<file path="src/rtl/exmem_stage.sv">
// exmem_stage: MIPS execute stage with EX/MEM pipeline register and a
// 32-step shift-add multiplier feeding HI/LO.
module exmem_stage #(
    parameter int MULT_CYCLES = 32
) (
    input  logic        clock,
    input  logic        resetn,
    input  logic [31:0] signExtendedInstruction,
    input  logic [31:0] readData1,
    input  logic [31:0] readData2,
    input  logic [31:0] PcP4,
    input  logic [4:0]  RegDst0,
    input  logic [4:0]  RegDst1,
    input  logic        RegDstSelect,
    input  logic        Branch,
    input  logic        MemRead,
    input  logic        MemToReg,
    input  logic        MemWrite,
    input  logic        AluSrcSelect,
    input  logic        RegWrite,
    input  logic [1:0]  ALUOp,
    input  logic [5:0]  opCode,
    output logic        stall,
    output logic [31:0] EXMEMaluResult,
    output logic [31:0] EXMEMwriteData,
    output logic [4:0]  EXMEMwriteReg,
    output logic [31:0] EXMEMbranchTarget,
    output logic        EXMEMbranchTaken,
    output logic        EXMEMMemRead,
    output logic        EXMEMMemToReg,
    output logic        EXMEMMemWrite,
    output logic        EXMEMRegWrite,
    output logic        mulBusy
);

    localparam int CW = $clog2(MULT_CYCLES + 1);

    typedef enum logic {IDLE, RUN} state_t;

    state_t         state, state_next;
    logic [5:0]     funct;
    logic [4:0]     shamt;
    logic [31:0]    imm_zx, op_b;
    logic           r_type, is_mul, is_hilo, signed_mul, start, last_step;
    logic [31:0]    alu_result;
    logic           alu_known;
    logic [31:0]    hi, lo;
    logic [63:0]    mcand, acc, acc_step;
    logic [31:0]    mplier, mag_a, mag_b;
    logic           neg;
    logic [CW-1:0]  count;
    logic [31:0]    branch_target;
    logic           branch_taken;

    assign funct      = signExtendedInstruction[5:0];
    assign shamt      = signExtendedInstruction[10:6];
    assign imm_zx     = {16'h0, signExtendedInstruction[15:0]};
    assign op_b       = AluSrcSelect ? signExtendedInstruction : readData2;
    assign r_type     = ALUOp == 2'b10;
    assign is_mul     = r_type & (funct == 6'h18 | funct == 6'h19);
    assign is_hilo    = r_type & (funct == 6'h10 | funct == 6'h12);
    assign signed_mul = funct == 6'h18;
    assign stall      = mulBusy & (is_mul | is_hilo);
    // A mult only reaches here unstalled when the multiplier is idle.
    assign start      = is_mul & ~mulBusy;

    always_comb begin
        alu_result = 32'h0;
        alu_known  = 1'b1;
        case (ALUOp)
            2'b00: alu_result = readData1 + op_b;
            2'b01: alu_result = readData1 - op_b;
            2'b10: begin
                case (funct)
                    6'h20, 6'h21: alu_result = readData1 + op_b;
                    6'h22, 6'h23: alu_result = readData1 - op_b;
                    6'h24:        alu_result = readData1 & op_b;
                    6'h25:        alu_result = readData1 | op_b;
                    6'h26:        alu_result = readData1 ^ op_b;
                    6'h27:        alu_result = ~(readData1 | op_b);
                    6'h2A:        alu_result = {31'h0, $signed(readData1) < $signed(op_b)};
                    6'h2B:        alu_result = {31'h0, readData1 < op_b};
                    6'h00:        alu_result = readData2 << shamt;
                    6'h02:        alu_result = readData2 >> shamt;
                    6'h03:        alu_result = $signed(readData2) >>> shamt;
                    6'h10:        alu_result = hi;
                    6'h12:        alu_result = lo;
                    6'h18, 6'h19: alu_result = 32'h0;
                    default:      alu_known  = 1'b0;
                endcase
            end
            default: begin
                case (opCode)
                    6'h08, 6'h09: alu_result = readData1 + op_b;
                    6'h0A:        alu_result = {31'h0, $signed(readData1) < $signed(op_b)};
                    6'h0B:        alu_result = {31'h0, readData1 < op_b};
                    6'h0C:        alu_result = readData1 & imm_zx;
                    6'h0D:        alu_result = readData1 | imm_zx;
                    6'h0E:        alu_result = readData1 ^ imm_zx;
                    6'h0F:        alu_result = {signExtendedInstruction[15:0], 16'h0};
                    default:      alu_known  = 1'b0;
                endcase
            end
        endcase
    end

    assign branch_target = PcP4 + {signExtendedInstruction[29:0], 2'b00};
    assign branch_taken  = Branch & ((opCode == 6'h04 & readData1 == readData2) |
                                     (opCode == 6'h05 & readData1 != readData2));

    always_ff @(posedge clock or negedge resetn) begin
        if (!resetn) state <= IDLE;
        else         state <= state_next;
    end

    always_comb begin
        state_next = state == IDLE ? (start ? RUN : IDLE) : (last_step ? IDLE : RUN);
    end

    always_comb begin
        mulBusy = state == RUN;
    end

    // Signed multiply runs on magnitudes; the sign is reapplied on the final write.
    assign mag_a     = (signed_mul & readData1[31]) ? -readData1 : readData1;
    assign mag_b     = (signed_mul & readData2[31]) ? -readData2 : readData2;
    assign acc_step  = acc + (mplier[0] ? mcand : 64'h0);
    assign last_step = count == CW'(MULT_CYCLES - 1);

    always_ff @(posedge clock or negedge resetn) begin
        if (!resetn) begin
            mcand  <= 64'h0;
            mplier <= 32'h0;
            acc    <= 64'h0;
            neg    <= 1'b0;
            count  <= '0;
            hi     <= 32'h0;
            lo     <= 32'h0;
        end else if (state == IDLE) begin
            if (start) begin
                mcand  <= {32'h0, mag_a};
                mplier <= mag_b;
                acc    <= 64'h0;
                neg    <= signed_mul & (readData1[31] ^ readData2[31]);
                count  <= '0;
            end
        end else begin
            acc    <= acc_step;
            mcand  <= mcand << 1;
            mplier <= mplier >> 1;
            count  <= last_step ? '0 : count + 1'b1;
            if (last_step) {hi, lo} <= neg ? -acc_step : acc_step;
        end
    end

    always_ff @(posedge clock or negedge resetn) begin
        if (!resetn) begin
            EXMEMaluResult    <= 32'h0;
            EXMEMwriteData    <= 32'h0;
            EXMEMwriteReg     <= 5'h0;
            EXMEMbranchTarget <= 32'h0;
            EXMEMbranchTaken  <= 1'b0;
            EXMEMMemRead      <= 1'b0;
            EXMEMMemToReg     <= 1'b0;
            EXMEMMemWrite     <= 1'b0;
            EXMEMRegWrite     <= 1'b0;
        end else begin
            EXMEMaluResult    <= stall ? 32'h0 : alu_result;
            EXMEMwriteData    <= stall ? 32'h0 : readData2;
            EXMEMwriteReg     <= stall ? 5'h0 : (RegDstSelect ? RegDst1 : RegDst0);
            EXMEMbranchTarget <= stall ? 32'h0 : branch_target;
            EXMEMbranchTaken  <= ~stall & branch_taken;
            EXMEMMemRead      <= ~stall & MemRead;
            EXMEMMemToReg     <= ~stall & MemToReg;
            EXMEMMemWrite     <= ~stall & MemWrite;
            EXMEMRegWrite     <= ~stall & RegWrite & alu_known & ~is_mul;
        end
    end

endmodule

</file>
<file path="config.mk">
export PLATFORM = asap7
export DESIGN_NAME = exmem_stage
export DESIGN_NICKNAME = d
export VERILOG_FILES = /design/src/rtl/exmem_stage.sv
export SDC_FILE = /design/constraint.sdc
export NUM_CORES = 1
export LEC_CHECK = 0
export ABC_AREA = 1
export BUFFER_PORTS_ARGS = -buffer_cell BUFx4_ASAP7_75t_R
export CAP_MARGIN = 10
export CORE_MARGIN = 2
export CORE_UTILIZATION = 63
export CORNER = BC
export CTS_CLUSTER_SIZE = 25
export DETAILED_ROUTE_END_ITERATION = 8
export HOLD_SLACK_MARGIN = 3.0
export MAX_ROUTING_LAYER = M5
export PLACE_DENSITY = 0.95
export SYNTH_ARGS = -nofsm -noshare
export SYNTH_HDL_FRONTEND = slang
export SYNTH_SLANG_ARGS = --single-unit
export TNS_END_PERCENT = 50
</file>
<file path="constraint.sdc">
# times in ps, capacitances in fF
create_clock -name clock -period 550 [get_ports clock]
set_clock_uncertainty 5 [all_clocks]
set_input_delay 110 -clock clock [delete_from_list [all_inputs] [get_ports clock]]
set_output_delay 110 -clock clock [all_outputs]
set_load 2 [all_outputs]
</file>
---- After elaboration in Yosys (flattened, before gate mapping) ----
Index checks and enable logic that the tools add are counted.
W data, S select, Z words.
storage, ports and cells
  register bits ........................... 338
  bits in latches ......................... 0
  bits in writable memories ............... 0
  bits in read-only memories .............. 0
  input port bits ......................... 155
  output and inout bits ................... 108
  word-level logic and storage cells ...... 132
  memories kept ........................... 0
operators by class
  $add $sub $neg .......................... 8
  multipliers ............................. 0
  div/mod/pow operators ................... 0
  magnitude comparators ................... 2
  equality and inequality tests ........... 31
  shift operators ......................... 3
  multiplexer cells ....................... 28
  bitwise logic cells ..................... 32
  reductions and logical operators ........ 11
operator list
  cell                  number
  $pmux W32 S13         1
  $mux W64              6
  $mux W32              8
  $pmux W32 S7          1
  $pmux W32 S3          1
  $add A32 B32 Y32      2
  $add A64 B64 Y64      1
  $lt A32 B32 Y1        2
  $neg A32 Y32          2
  $neg A64 Y64          1
  $eq A6 B6 Y1 const B  10
  $eq A6 B4 Y1 const B  8
  $and A32 B16 Y32      1
  $and A32 B32 Y32      1
  $eq A32 B32 Y1        1
  $ne A32 B32 Y1        1
  $not A32 Y32          1
  $or A32 B16 Y32       1
  $or A32 B32 Y32       1
  $shl A32 B5 Y32       1
  $shr A32 B5 Y32       1
  $sshr A32 B5 Y32      1
  $sub A32 B32 Y32      1
  $xor A32 B16 Y32      1
  22 further kinds      60

---- Logic depth before layout (Yosys ltp) ----
Gate-level depths: netlist (run 1).
  depth in word-level cells ............... 9
  depth in mapped cells ................... 26
  gate-level depth less buffers ........... 23

---- Worst setup path before layout (run 1) ----
No wires, ideal clock.
  path type ............................... input-to-reg
  start ................................... input port AluSrcSelect
  end ..................................... register EXMEMaluResult[0]
  library setup time ...................... 6.8 ps
  arrival time ............................ 509.8 ps
  required time ........................... 538.2 ps
  slack ................................... 28.3 ps
  stages .................................. 22
  buffers on the path ..................... 4
  cell sequence ........................... BUFx2 -> BUFx2 -> BUFx2 -> BUFx2 -> NOR2x1 -> AO21x1 -> NOR2x1 -> NOR2x1 -> OR4x1 -> NOR2x1 -> AO21x1 -> AO21x1 -> AOI21x1 -> FAx1 -> INVx1 -> AND3x1 -> AO221x1 -> AO21x1 -> OR4x1 -> AO21x1 -> OAI21x1 -> AOI21x1
on the way
  cells in the longest elaborated chain, start to end .. 6
  elaborated cells on any way between the ends .. 13
  classes of those cells .................. add/sub: 2; order compare: 2; mux: 5; bitwise: 4
RTL lines
  item                                                      line  source
  from (decl)                                               19    input logic AluSrcSelect,
  $mux W32 (*)                                              58    assign op_b = AluSrcSelect ? signExtendedInstruction : readData2;
  branches (longest 3 deep; another with $sub A32 B32 Y32)  --
  $pmux W32 S3 (*)                                          70    case (ALUOp)
  $mux W32 (*)                                              168   EXMEMaluResult <= stall ? 32'h0 : alu_result;
  to (signal assigned)                                      168
  to (decl)                                                 24    output logic [31:0] EXMEMaluResult,
Every way passes the cells marked *.
A chain may end at the register's enable or synchronous reset.

---- Final worst setup path (run 1) ----
  start ................................... register mplier[0]
  end ..................................... register hi[25]
on the way
  cells in the longest elaborated chain, start to end .. 4
RTL lines
  item                    line  source
  from (decl)             49    logic [31:0] mplier, mag_a, mag_b;
  from (signal assigned)  142   mplier <= mag_b;
  from (signal assigned)  150   mplier <= mplier >> 1;
  $mux W64 (*)            127   assign acc_step = acc + (mplier[0] ? mcand : 64'h0);
  $add A64 B64 Y64 (*)    127
  $neg A64 Y64            152   if (last_step) {hi, lo} <= neg ? -acc_step : acc_step;
  $mux W64 (*)            152
  to (signal assigned)    152
  to (decl)               47    logic [31:0] hi, lo;
Mark *: on every way between the ends. The rest lies on a longest branch, timed or not.

==> impl_metrics.py, run 1 <==
metrics = {
    "cts": {
        "cts-resized-gates": 0,
        "cts_root_buffer": "BUFx8",
        "numCtsBuffers": 21,
        "cts_hold_buf": 0,
        "clock_path_buffers": 3,
        "cts.sinks": 338,
        "cts_tree": "built",
        "htree_levels": 1,
        "cts_setup_buffers": 0,
        "path_clk_slew_ps": 15,
        "insertion_delay_ps": 75,
    },
    "drt": {
        "viasPerCell": 8.55,
        "ant_nets": 0,
        "wl_per_cell_um": 3.09,
        "drt_wl_total_um": 18700,
        "post-route-drc-count": 0,
        "vias": 51800,
        "first_pass_iters": 8,
        "drtIter0Drc": 1523,
    },
    "min_path": {
        "min_path_cells": 1,
        "hold_path_class": "reg -> reg",
    },
    "worst_setup_path": {
        "rr_worst_depth": 20,
        "critPathArrivalTime_ps": 566,
        "cp_slowest_cell": "DFFASRHQNx1",
        "crit_path_end_kind": "register",
        "path_cells": "BUFx6f > NOR2x1 > XOR2x2 > NOR2x1 > NAND2x1 > NOR2x1 > NAND2x1 > AOI21x1 > NOR2x1 > XOR2x2 > NAND2x1 > NOR2x2 > NAND2x2 > NOR2x2 > INVx2 > OAI21x1 > INVx2 > NOR3x1 > XOR2x2 > AOI21x1",
        "path_class": "reg -> reg",
        "setup.worst_path.start_class": "register",
        "crit_required_ps": 599,
        "cpMostUsedCell": "NOR2x1",
        "cp_max_fo": 18,
        "slowest_delay_ps": 77,
    },
    "grt": {
        "grt_pass1_wl_um": 26900,
        "first_global_vias": 44700,
        "grtUsageTotal_pct": 22.9,
        "grt_max_degree": 99,
        "grt_overflow": 0,
    },
    "placement": {
        "place_congestion": 0.903,
        "hpwl_um": 15300,
        "io_buffers": 262,
        "place_area_um2": 639,
    },
    "sta": {
        "setup_viol": 0,
        "fin_crit_ps": 516,
        "holdWs_ps": 32.8,
        "max_clock_freq_ghz": 1.94,
        "hold_viol": 0,
        "relSlewSlack_pct": 14.4,
        "fin_crit_sh_pct": 93.9,
        "tightest_slew_ps": 274,
        "fin_setup_tns_ps": 0,
        "rsz0062_at_grt": "false",
        "slew_violations": 0,
    },
    "synth": {
        "synth_top_area_cell": "DFFASRHQNx1",
        "yosysWarnings": 1,
        "synth_seq_cells": 338,
        "synth.cell_area_um2": 599,
        "syn_avg_cell_area_um2": 0.113,
        "synthCells": 5302,
        "synth_seq_area_share_pct": 21.4,
        "ys_top_cells_by_area": "DFFASRHQNx1, NOR2x1, AO21x1",
        "synth.distinct_cells": 48,
        "synth_top_area_share_pct": 21.4,
    },
    "power": {
        "power_switching_mw": 2.24,
        "peakVddDrop_uv": 4100,
        "swShare_pct": 48.3,
        "pwr-share-comb_pct": 61.3,
        "powerDensity_nw_per_um2": 7180,
        "p_leak_nw": 388,
        "internal-power_mw": 2.40,
        "clkPwrFrac_pct": 15.8,
        "pwr-share-seq_pct": 22.9,
        "p_total_mw": 4.64,
    },
    "die": {
        "core_um2": 939,
        "die_w_um": 34.8,
        "die_h_um": 34.8,
        "initial_utilization_pct": 63.8,
        "die_area_um2": 1210,
        "num_rows": 113,
        "pin_count": 263,
    },
    "job": {
        "cap_violations": 0,
    },
    "outcome": {
        "status": "finished, final reports clean",
    },
    "layout": {
        "diodes": 0,
        "drive_above_1_share_pct": 23.5,
        "area_delta_synth_final_pct": 7.95,
        "fin_util_pct": 68.9,
        "postLayoutCellArea_um2": 647,
        "finalNetCount": 5926,
    },
}
through the flow:
stage,cells,worst slack [ps]
finish,6061,33.7
detailed placement,6027,23.3
global route,6061,30.2
floorplan,5639,28.3
global placement,6027,27.6
CTS,6061,47.5
cell usage after synthesis (all sizes together):
cell / n
AO21: 549
INV: 780
DFFASRHQN: 338
BUF: 227
OR2: 19
OR5: 18
TIEHI: 1
NOR2: 751
AOI22: 11
AND4: 13
OA22: 14
OA21: 139
AND2: 392
OAI21: 286
NAND3: 68
AOI211: 11
AO31: 1
AND3: 89
OA211: 26
AO32: 50
OR3: 5
AO22: 110
NAND2: 553
OAI22: 45
XNOR2: 51
AO221: 60
MAJ: 5
OA31: 2
OR4: 23
XOR2: 276
AOI221: 11
FA: 4
AND5: 13
AOI21: 340
NOR3: 21
power by group through the flow:
stage	clock network [mW]	logic, mW	registers (mW)
floorplan	0	2.39	1.05
global placement	0	2.73	1.07
detailed placement	0	2.78	1.08
CTS	0.734	2.79	1.06
global route	0.761	2.91	1.07
finish	0.735	2.84	1.06
cells in the final DEF (no fill, tap or decap), drive strengths merged, types with 51 or more instances in the layout:
cell	n
INV	784
NOR2	751
NAND2	553
AO21	549
AND2	392
BUF	360
AOI21	340
DFFASRHQN	338
TIEHI	338
OAI21	286
XOR2	276
OA21	139
AO22	110
AND3	89
NAND3	68
AO221	60
XNOR2	51
worst max-delay path: cells and delay by family, from the launching register on:
kind | cells | cell delay [ps]
flip-flops | 1 | 77
AO/OA/AOI/OAI | 3 | 45
buffers and inverters | 3 | 62
AND/OR/NAND/NOR | 11 | 206
XOR/XNOR | 3 | 86
cell families (layout without fill, tap and decap cells):
logic type,after synthesis,in the layout,share of synthesized area [%]
AO/OA/AOI/OAI,1655,1655,30.4
AND/OR/NAND/NOR,1965,1965,30.5
adder cells (fa/ha/maj),9,9,0.246
other,1,338,0.00730
buffers and inverters,1007,1146,8.67
flip-flops,338,338,21.4
XOR/XNOR,327,327,8.76
worst paths after layout:
path	startpoint	to	slack, ps
min	count[2]	count[2]	33
min in group asynchronous	resetn	mplier[14]	36
min reg2reg	count[2]	count[2]	33
max in group asynchronous	resetn	EXMEMaluResult[29]	384
max reg2reg	mplier[0]	hi[25]	34
max	mplier[0]	hi[25]	34
cell type report:
class | count | area (um2)
inverter | 780 | 34.4
sequential | 338 | 128
multi-input combinational | 3956 | 419
clock buffer | 28 | 7.32
clock inverter | 6 | 1.02
timing repair buffer | 332 | 33.8
tap | 283 | 8.25
tie | 338 | 14.8
fill | 4342 | 292
metal layers:
| metal | track usage [%] | vias up | routed length, um |
|---|---|---|---|
| M3 | 35.3 | 5946 | 8740 |
| M4 | 7.23 | 744 | 3810 |
| M2 | 38.0 | 27200 | 5090 |
| M6 | - | 0 | 0 |
| M1 | - | 18000 | - |
| M7 | - | - | 0 |
| M5 | 5.63 | 0 | 1080 |
sequential cells by signal, summed over array words and instances (netlist names), 5 cells and up:
register,flops
acc,64
mcand,64
EXMEMaluResult,32
EXMEMbranchTarget,32
EXMEMwriteData,32
hi,32
lo,32
mplier,32
count,6
EXMEMwriteReg,5
(Power assumes the default switching activity.)
==> inputs of run 2 (changes only) <==
--- a/config.mk
+++ b/config.mk
@@ -8,14 +8,17 @@
 export ABC_AREA = 1
 export BUFFER_PORTS_ARGS = -buffer_cell BUFx4_ASAP7_75t_R
 export CAP_MARGIN = 10
+export CELL_PAD_IN_SITES_DETAIL_PLACEMENT = 0
+export CELL_PAD_IN_SITES_GLOBAL_PLACEMENT = 1
 export CORE_MARGIN = 2
-export CORE_UTILIZATION = 63
+export CORE_UTILIZATION = 49
 export CORNER = BC
 export CTS_CLUSTER_SIZE = 25
 export DETAILED_ROUTE_END_ITERATION = 8
 export HOLD_SLACK_MARGIN = 3.0
 export MAX_ROUTING_LAYER = M5
 export PLACE_DENSITY = 0.95
+export SETUP_SLACK_MARGIN = 50.0
 export SYNTH_ARGS = -nofsm -noshare
 export SYNTH_HDL_FRONTEND = slang
 export SYNTH_SLANG_ARGS = --single-unit
==> run 2 against run 1 <==
Net effect: the run now ends with slew limit unresolved; setup slack gained 31 ps; wire length grew 3.6%; core utilization shrank 15 points; final cell count grew 0.99%; first-iteration DRC count shrank 12%; final area grew 0.49%; maximum frequency grew 6.4%; combinational power is essentially flat; critical endpoint is now hi[15].
==> impl_metrics.py, run 2 (synthesis gave the netlist of run 1 again) <==
metrics = {
    "drt": {
        "route.m3.wl_um": 8930,
        "drtIter0Drc": 1347,
        "drt_wl_total_um": 19400,
        "wl_per_cell_um": 3.17,
        "route.m4.wl_um": 3450,
        "post-route-drc-count": 0,
        "vias": 51400,
        "first_pass_iters": 5,
        "viasPerCell": 8.40,
        "ant_nets": 0,
        "m2_length_um": 6230,
    },
    "worst_setup_path": {
        "cp_max_fo": 18,
        "crit_required_ps": 605,
        "setup.worst_path.start_class": "register",
        "critPathArrivalTime_ps": 540,
        "crit_path_end_kind": "register",
        "path_class": "reg -> reg",
    },
    "cts": {
        "clock_path_buffers": 3,
        "cts_hold_buf": 0,
        "cts-resized-gates": 0,
        "cts_setup_buffers": 0,
        "htree_levels": 1,
        "numCtsBuffers": 21,
        "insertion_delay_ps": 80,
        "cts.sinks": 338,
        "cts_root_buffer": "BUFx8",
        "path_clk_slew_ps": 14,
        "cts_tree": "built",
    },
    "job": {
        "cap_violations": 0,
    },
    "grt": {
        "grtUsageTotal_pct": 19.0,
        "grt_max_degree": 121,
        "grt_pass1_wl_um": 27400,
        "first_global_vias": 42800,
        "grt_overflow": 0,
    },
    "power": {
        "p_leak_nw": 390,
        "powerDensity_nw_per_um2": 7140,
        "peakVddDrop_uv": 4290,
    },
    "sta": {
        "tightest_slew_ps": 329,
        "rsz0062_at_grt": "false",
        "slew_violations": 30,
        "hold_viol": 0,
        "relSlewSlack_pct": -2.79,
        "postLayoutSetupSlackWorst_ps": 64.6,
        "setup_viol": 0,
        "fin_crit_ps": 485,
        "fin_setup_tns_ps": 0,
        "max_clock_freq_ghz": 2.06,
        "fin_crit_sh_pct": 88.3,
    },
    "min_path": {
        "hold_path_class": "reg -> reg",
    },
    "die": {
        "num_rows": 128,
        "die_area_um2": 1520,
        "core_um2": 1210,
        "initial_utilization_pct": 49.7,
        "pin_count": 263,
        "die_w_um": 39.0,
        "die_h_um": 39.0,
    },
    "outcome": {
        "status": "complete, but fails checks",
        "violations": "slew limit",
    },
    "layout": {
        "area_delta_synth_final_pct": 8.48,
        "filler_cell_count": 6458,
        "drive_above_1_share_pct": 23.8,
        "finalNetCount": 5946,
        "top_regs": "acc x64, mcand x64",
        "layout_common_cells": "INVx1, NOR2x1, AO21x1, NAND2x1, AND2x2",
        "diodes": 0,
        "final_common_cell": "INVx1",
    },
    "placement": {
        "place_congestion": 0.811,
        "hpwl_um": 15900,
        "place_ws_ps": 26.2,
        "io_buffers": 262,
    },
}
## run 2: worst max-delay path, cell delays in order (launching register included)
cell and delay [ps]:
DFFASRHQNx1 43, BUFx6f 17, BUFx6f 21, NOR2x1 27
XOR2x2 36, NOR2x1 19, NAND2x1 23, NOR2x1 21
NAND2x1 16, INVx1 9, NAND2x1 13, NAND2x1 16
AOI21x1 12, XNOR2x2 29, NOR2x1 20, NAND2x1 19
NOR2x1 21, INVx2 12, NAND2x1 12, NAND3x2 25
XOR2x1 21, AO21x2 16
## run 2: cell type report
type                       count  area [um2]  share of cell area (%)
multi-input combinational   3956         419                    64.5
sequential                   338         128                    19.7
timing repair buffer         352        35.6                    5.48
inverter                     780        34.4                    5.29
tie                          338        14.8                    2.27
tap                          321        9.36                    1.44
clock buffer                  27        7.16                    1.10
clock inverter                 9        1.33                   0.204
## run 2: path summary, 6_finish.rpt
path                            slack (ps)            endpoint       from  cells after the start
worst max register to register          65              hi[15]  mplier[0]                     21
worst max-delay path                    65              hi[15]  mplier[0]                     21
worst min-delay path                    33            count[2]   count[2]                      1
worst min register to register          33            count[2]   count[2]                      1
min in group asynchronous               35  EXMEMwriteData[10]     resetn                      1
max in group asynchronous              355             acc[17]     resetn                      2
## run 2: report_power, final
| part | switching, mW | leakage [nW] | internal, mW |
|---|---|---|---|
| sequential | 0.146 | 36.2 | 0.912 |
| clock | 0.369 | 7.84 | 0.379 |
| combinational | 1.72 | 346 | 1.12 |
## run 2: through the flow
stage	utilization [%]	hold slack [ps]	std cells	power (mW)	cell area, um2
detailed placement	53.2	32.6	6083	3.86	641
floorplan	-	31.2	5639	3.44	614
global placement	53.2	32.3	6083	3.84	641
CTS	53.9	31.0	6119	4.61	650
global route	53.9	34.2	6121	4.76	650
finish	53.9	32.7	6121	4.64	650
## run 2: layer usage
layer	part of all wire (%)	global-route usage, %
M7	0	-
M6	0	-
M5	4.0	3.08
M4	18	5.37
M3	46	28.9
M2	32	33.9
==> inputs of run 3 (changes only) <==
--- a/config.mk
+++ b/config.mk
@@ -18,6 +18,7 @@
 export HOLD_SLACK_MARGIN = 3.0
 export MAX_ROUTING_LAYER = M5
 export PLACE_DENSITY = 0.95
+export RECOVER_POWER = 25
 export SETUP_SLACK_MARGIN = 50.0
 export SYNTH_ARGS = -nofsm -noshare
 export SYNTH_HDL_FRONTEND = slang
==> run 3 against run 2 <==
Net effect: sequential power about the same; hold slack is essentially flat; global-route usage did not move; critical endpoint unchanged; combinational power about the same; the flow still finishes with violations (slew limit); core utilization about the same; count of clock-buffer cells in the layout stayed put.
==> impl_metrics.py, run 3 (synthesis gave the netlist of run 1 again) <==
metrics = {
    "outcome": {
        "status": "complete, but fails checks",
        "violations": "slew limit",
    },
    "sta": {
        "rsz0062_at_grt": "false",
        "holdWs_ps": 32.7,
        "fin_crit_ps": 486,
        "relSlewSlack_pct": -20.0,
        "setup_viol": 0,
        "fin_setup_tns_ps": 0,
        "slew_violations": 108,
        "hold_viol": 0,
        "postLayoutSetupSlackWorst_ps": 64.1,
        "max_clock_freq_ghz": 2.06,
        "tightest_slew_ps": 384,
        "fin_crit_sh_pct": 88.3,
    },
    "die": {
        "initial_utilization_pct": 49.7,
        "die_area_um2": 1520,
        "die_w_um": 39.0,
        "die_h_um": 39.0,
        "num_rows": 128,
        "core_um2": 1210,
        "pin_count": 263,
    },
    "placement": {
        "place_area_um2": 641,
        "io_buffers": 262,
        "place_congestion": 0.811,
        "place_ws_ps": 26.2,
        "hpwl_um": 15900,
    },
    "drt": {
        "drtIter0Drc": 1323,
        "first_pass_iters": 5,
        "wl_per_cell_um": 3.17,
        "vias": 51400,
        "viasPerCell": 8.39,
        "post-route-drc-count": 0,
        "ant_nets": 0,
        "drt_wl_total_um": 19400,
    },
    "worst_setup_path": {
        "crit_path_end_kind": "register",
        "cp_slowest_cell": "DFFASRHQNx1",
        "path_cells": "BUFx6f > BUFx6f > NOR2x1 > XOR2x2 > NOR2x1 > NAND2x1 > NOR2x1 > NAND2x1 > INVx1 > NAND2x1 > NAND2x1 > AOI21x1 > XNOR2x2 > NOR2x1 > NAND2x1 > NOR2x1 > INVx2 > NAND2x1 > NAND3x2 > XOR2x1 > AO21x2",
        "path_class": "reg -> reg",
        "rr_startpoint": "mplier[0]",
        "cpMostUsedCell": "NAND2x1",
        "crit_family": "simple AND/OR/NAND/NOR gates",
        "r2r-end": "hi[15]",
        "crit_buf_inv": 4,
        "setup.worst_path.start_class": "register",
        "rr_worst_depth": 21,
        "critPathArrivalTime_ps": 541,
        "slowest_delay_ps": 43,
        "crit_path_start": "mplier[0]",
        "reg2reg_setup_slack_ps": 64,
        "cp_max_fo": 18,
        "crit_required_ps": 605,
    },
    "layout": {
        "finalNetCount": 5946,
        "diodes": 0,
        "area_delta_synth_final_pct": 8.41,
        "final_common_cell": "INVx1",
        "postLayoutCellArea_um2": 650,
        "layout_common_cells": "INVx1, NOR2x1, AO21x1, NAND2x1, AND2x2",
        "top_regs": "acc x64, mcand x64",
        "drive_above_1_share_pct": 23.8,
    },
    "grt": {
        "first_global_vias": 42800,
        "grt_max_degree": 121,
        "grt_overflow": 0,
        "grt_pass1_wl_um": 27400,
        "grtUsageTotal_pct": 19.0,
    },
    "min_path": {
        "min_path_cells": 1,
        "hold_path_class": "reg -> reg",
        "min_from": "count[2]",
        "holdPathEnd": "count[2]",
    },
    "cts": {
        "cts_hold_buf": 0,
        "cts_tree": "built",
        "cts_setup_buffers": 0,
        "numCtsBuffers": 21,
        "cts-resized-gates": 0,
        "insertion_delay_ps": 81,
        "clock_path_buffers": 3,
        "htree_levels": 1,
        "cts_root_buffer": "BUFx8",
        "path_clk_slew_ps": 14,
        "cts.sinks": 338,
    },
    "power": {
        "peakVddDrop_uv": 4290,
        "p_total_mw": 4.64,
        "powerDensity_nw_per_um2": 7140,
        "p_leak_nw": 390,
    },
    "job": {
        "cap_violations": 0,
    },
}
run 3: worst reg2reg max path, delay by kind of cell, from the launching register on:
kind                      cells  stage delay, ps
buffers and inverters         4              62
AOI/OAI and AO/OA             2              28
and+or+nand+nor              12             247
xor gates and xnor gates      3              88
DFF                           1              43
run 3: worst max path at each step:
stage,to,slack (ps),depth (start not counted)
detailed placement,EXMEMaluResult[0],26,22
floorplan,EXMEMaluResult[0],51,23
global placement,EXMEMaluResult[0],32,22
global route,hi[15],57,21
CTS,hi[3],61,20
finish,hi[15],64,21
run 3: final cells by class:
class	count	area, um2
fill	6469	556
multi-input combinational	3956	419
sequential	338	128
timing repair buffer	352	35.2
inverter	780	34.4
tie	338	14.8
tap	321	9.36
clock buffer	27	7.16
clock inverter	9	1.33
run 3: metal layers:
layer / vias up / part of all wire, % / wire length [um] / GRT usage [%]
M1: 18000 / - / - / -
M2: 27700 / 32 / 6170 / 33.9
M3: 5076 / 46 / 8960 / 28.9
M4: 624 / 18 / 3500 / 5.37
M5: 0 / 3.9 / 765 / 3.08
M6: 0 / 0 / 0 / -
M7: - / 0 / 0 / -
run 3: where the power goes:
group	leakage [nW]	internal, mW	total (mW)	switching (mW)
clock	7.84	0.379	0.749	0.371
sequential	36.2	0.913	1.06	0.146
combinational	346	1.12	2.83	1.72
run 3: per-stage QoR:
step / std cells / util, %
CTS: 6119 / 53.9
finish: 6121 / 53.9
global route: 6121 / 53.9
detailed placement: 6083 / 53.2
global placement: 6083 / 53.2
floorplan: 5639 / -
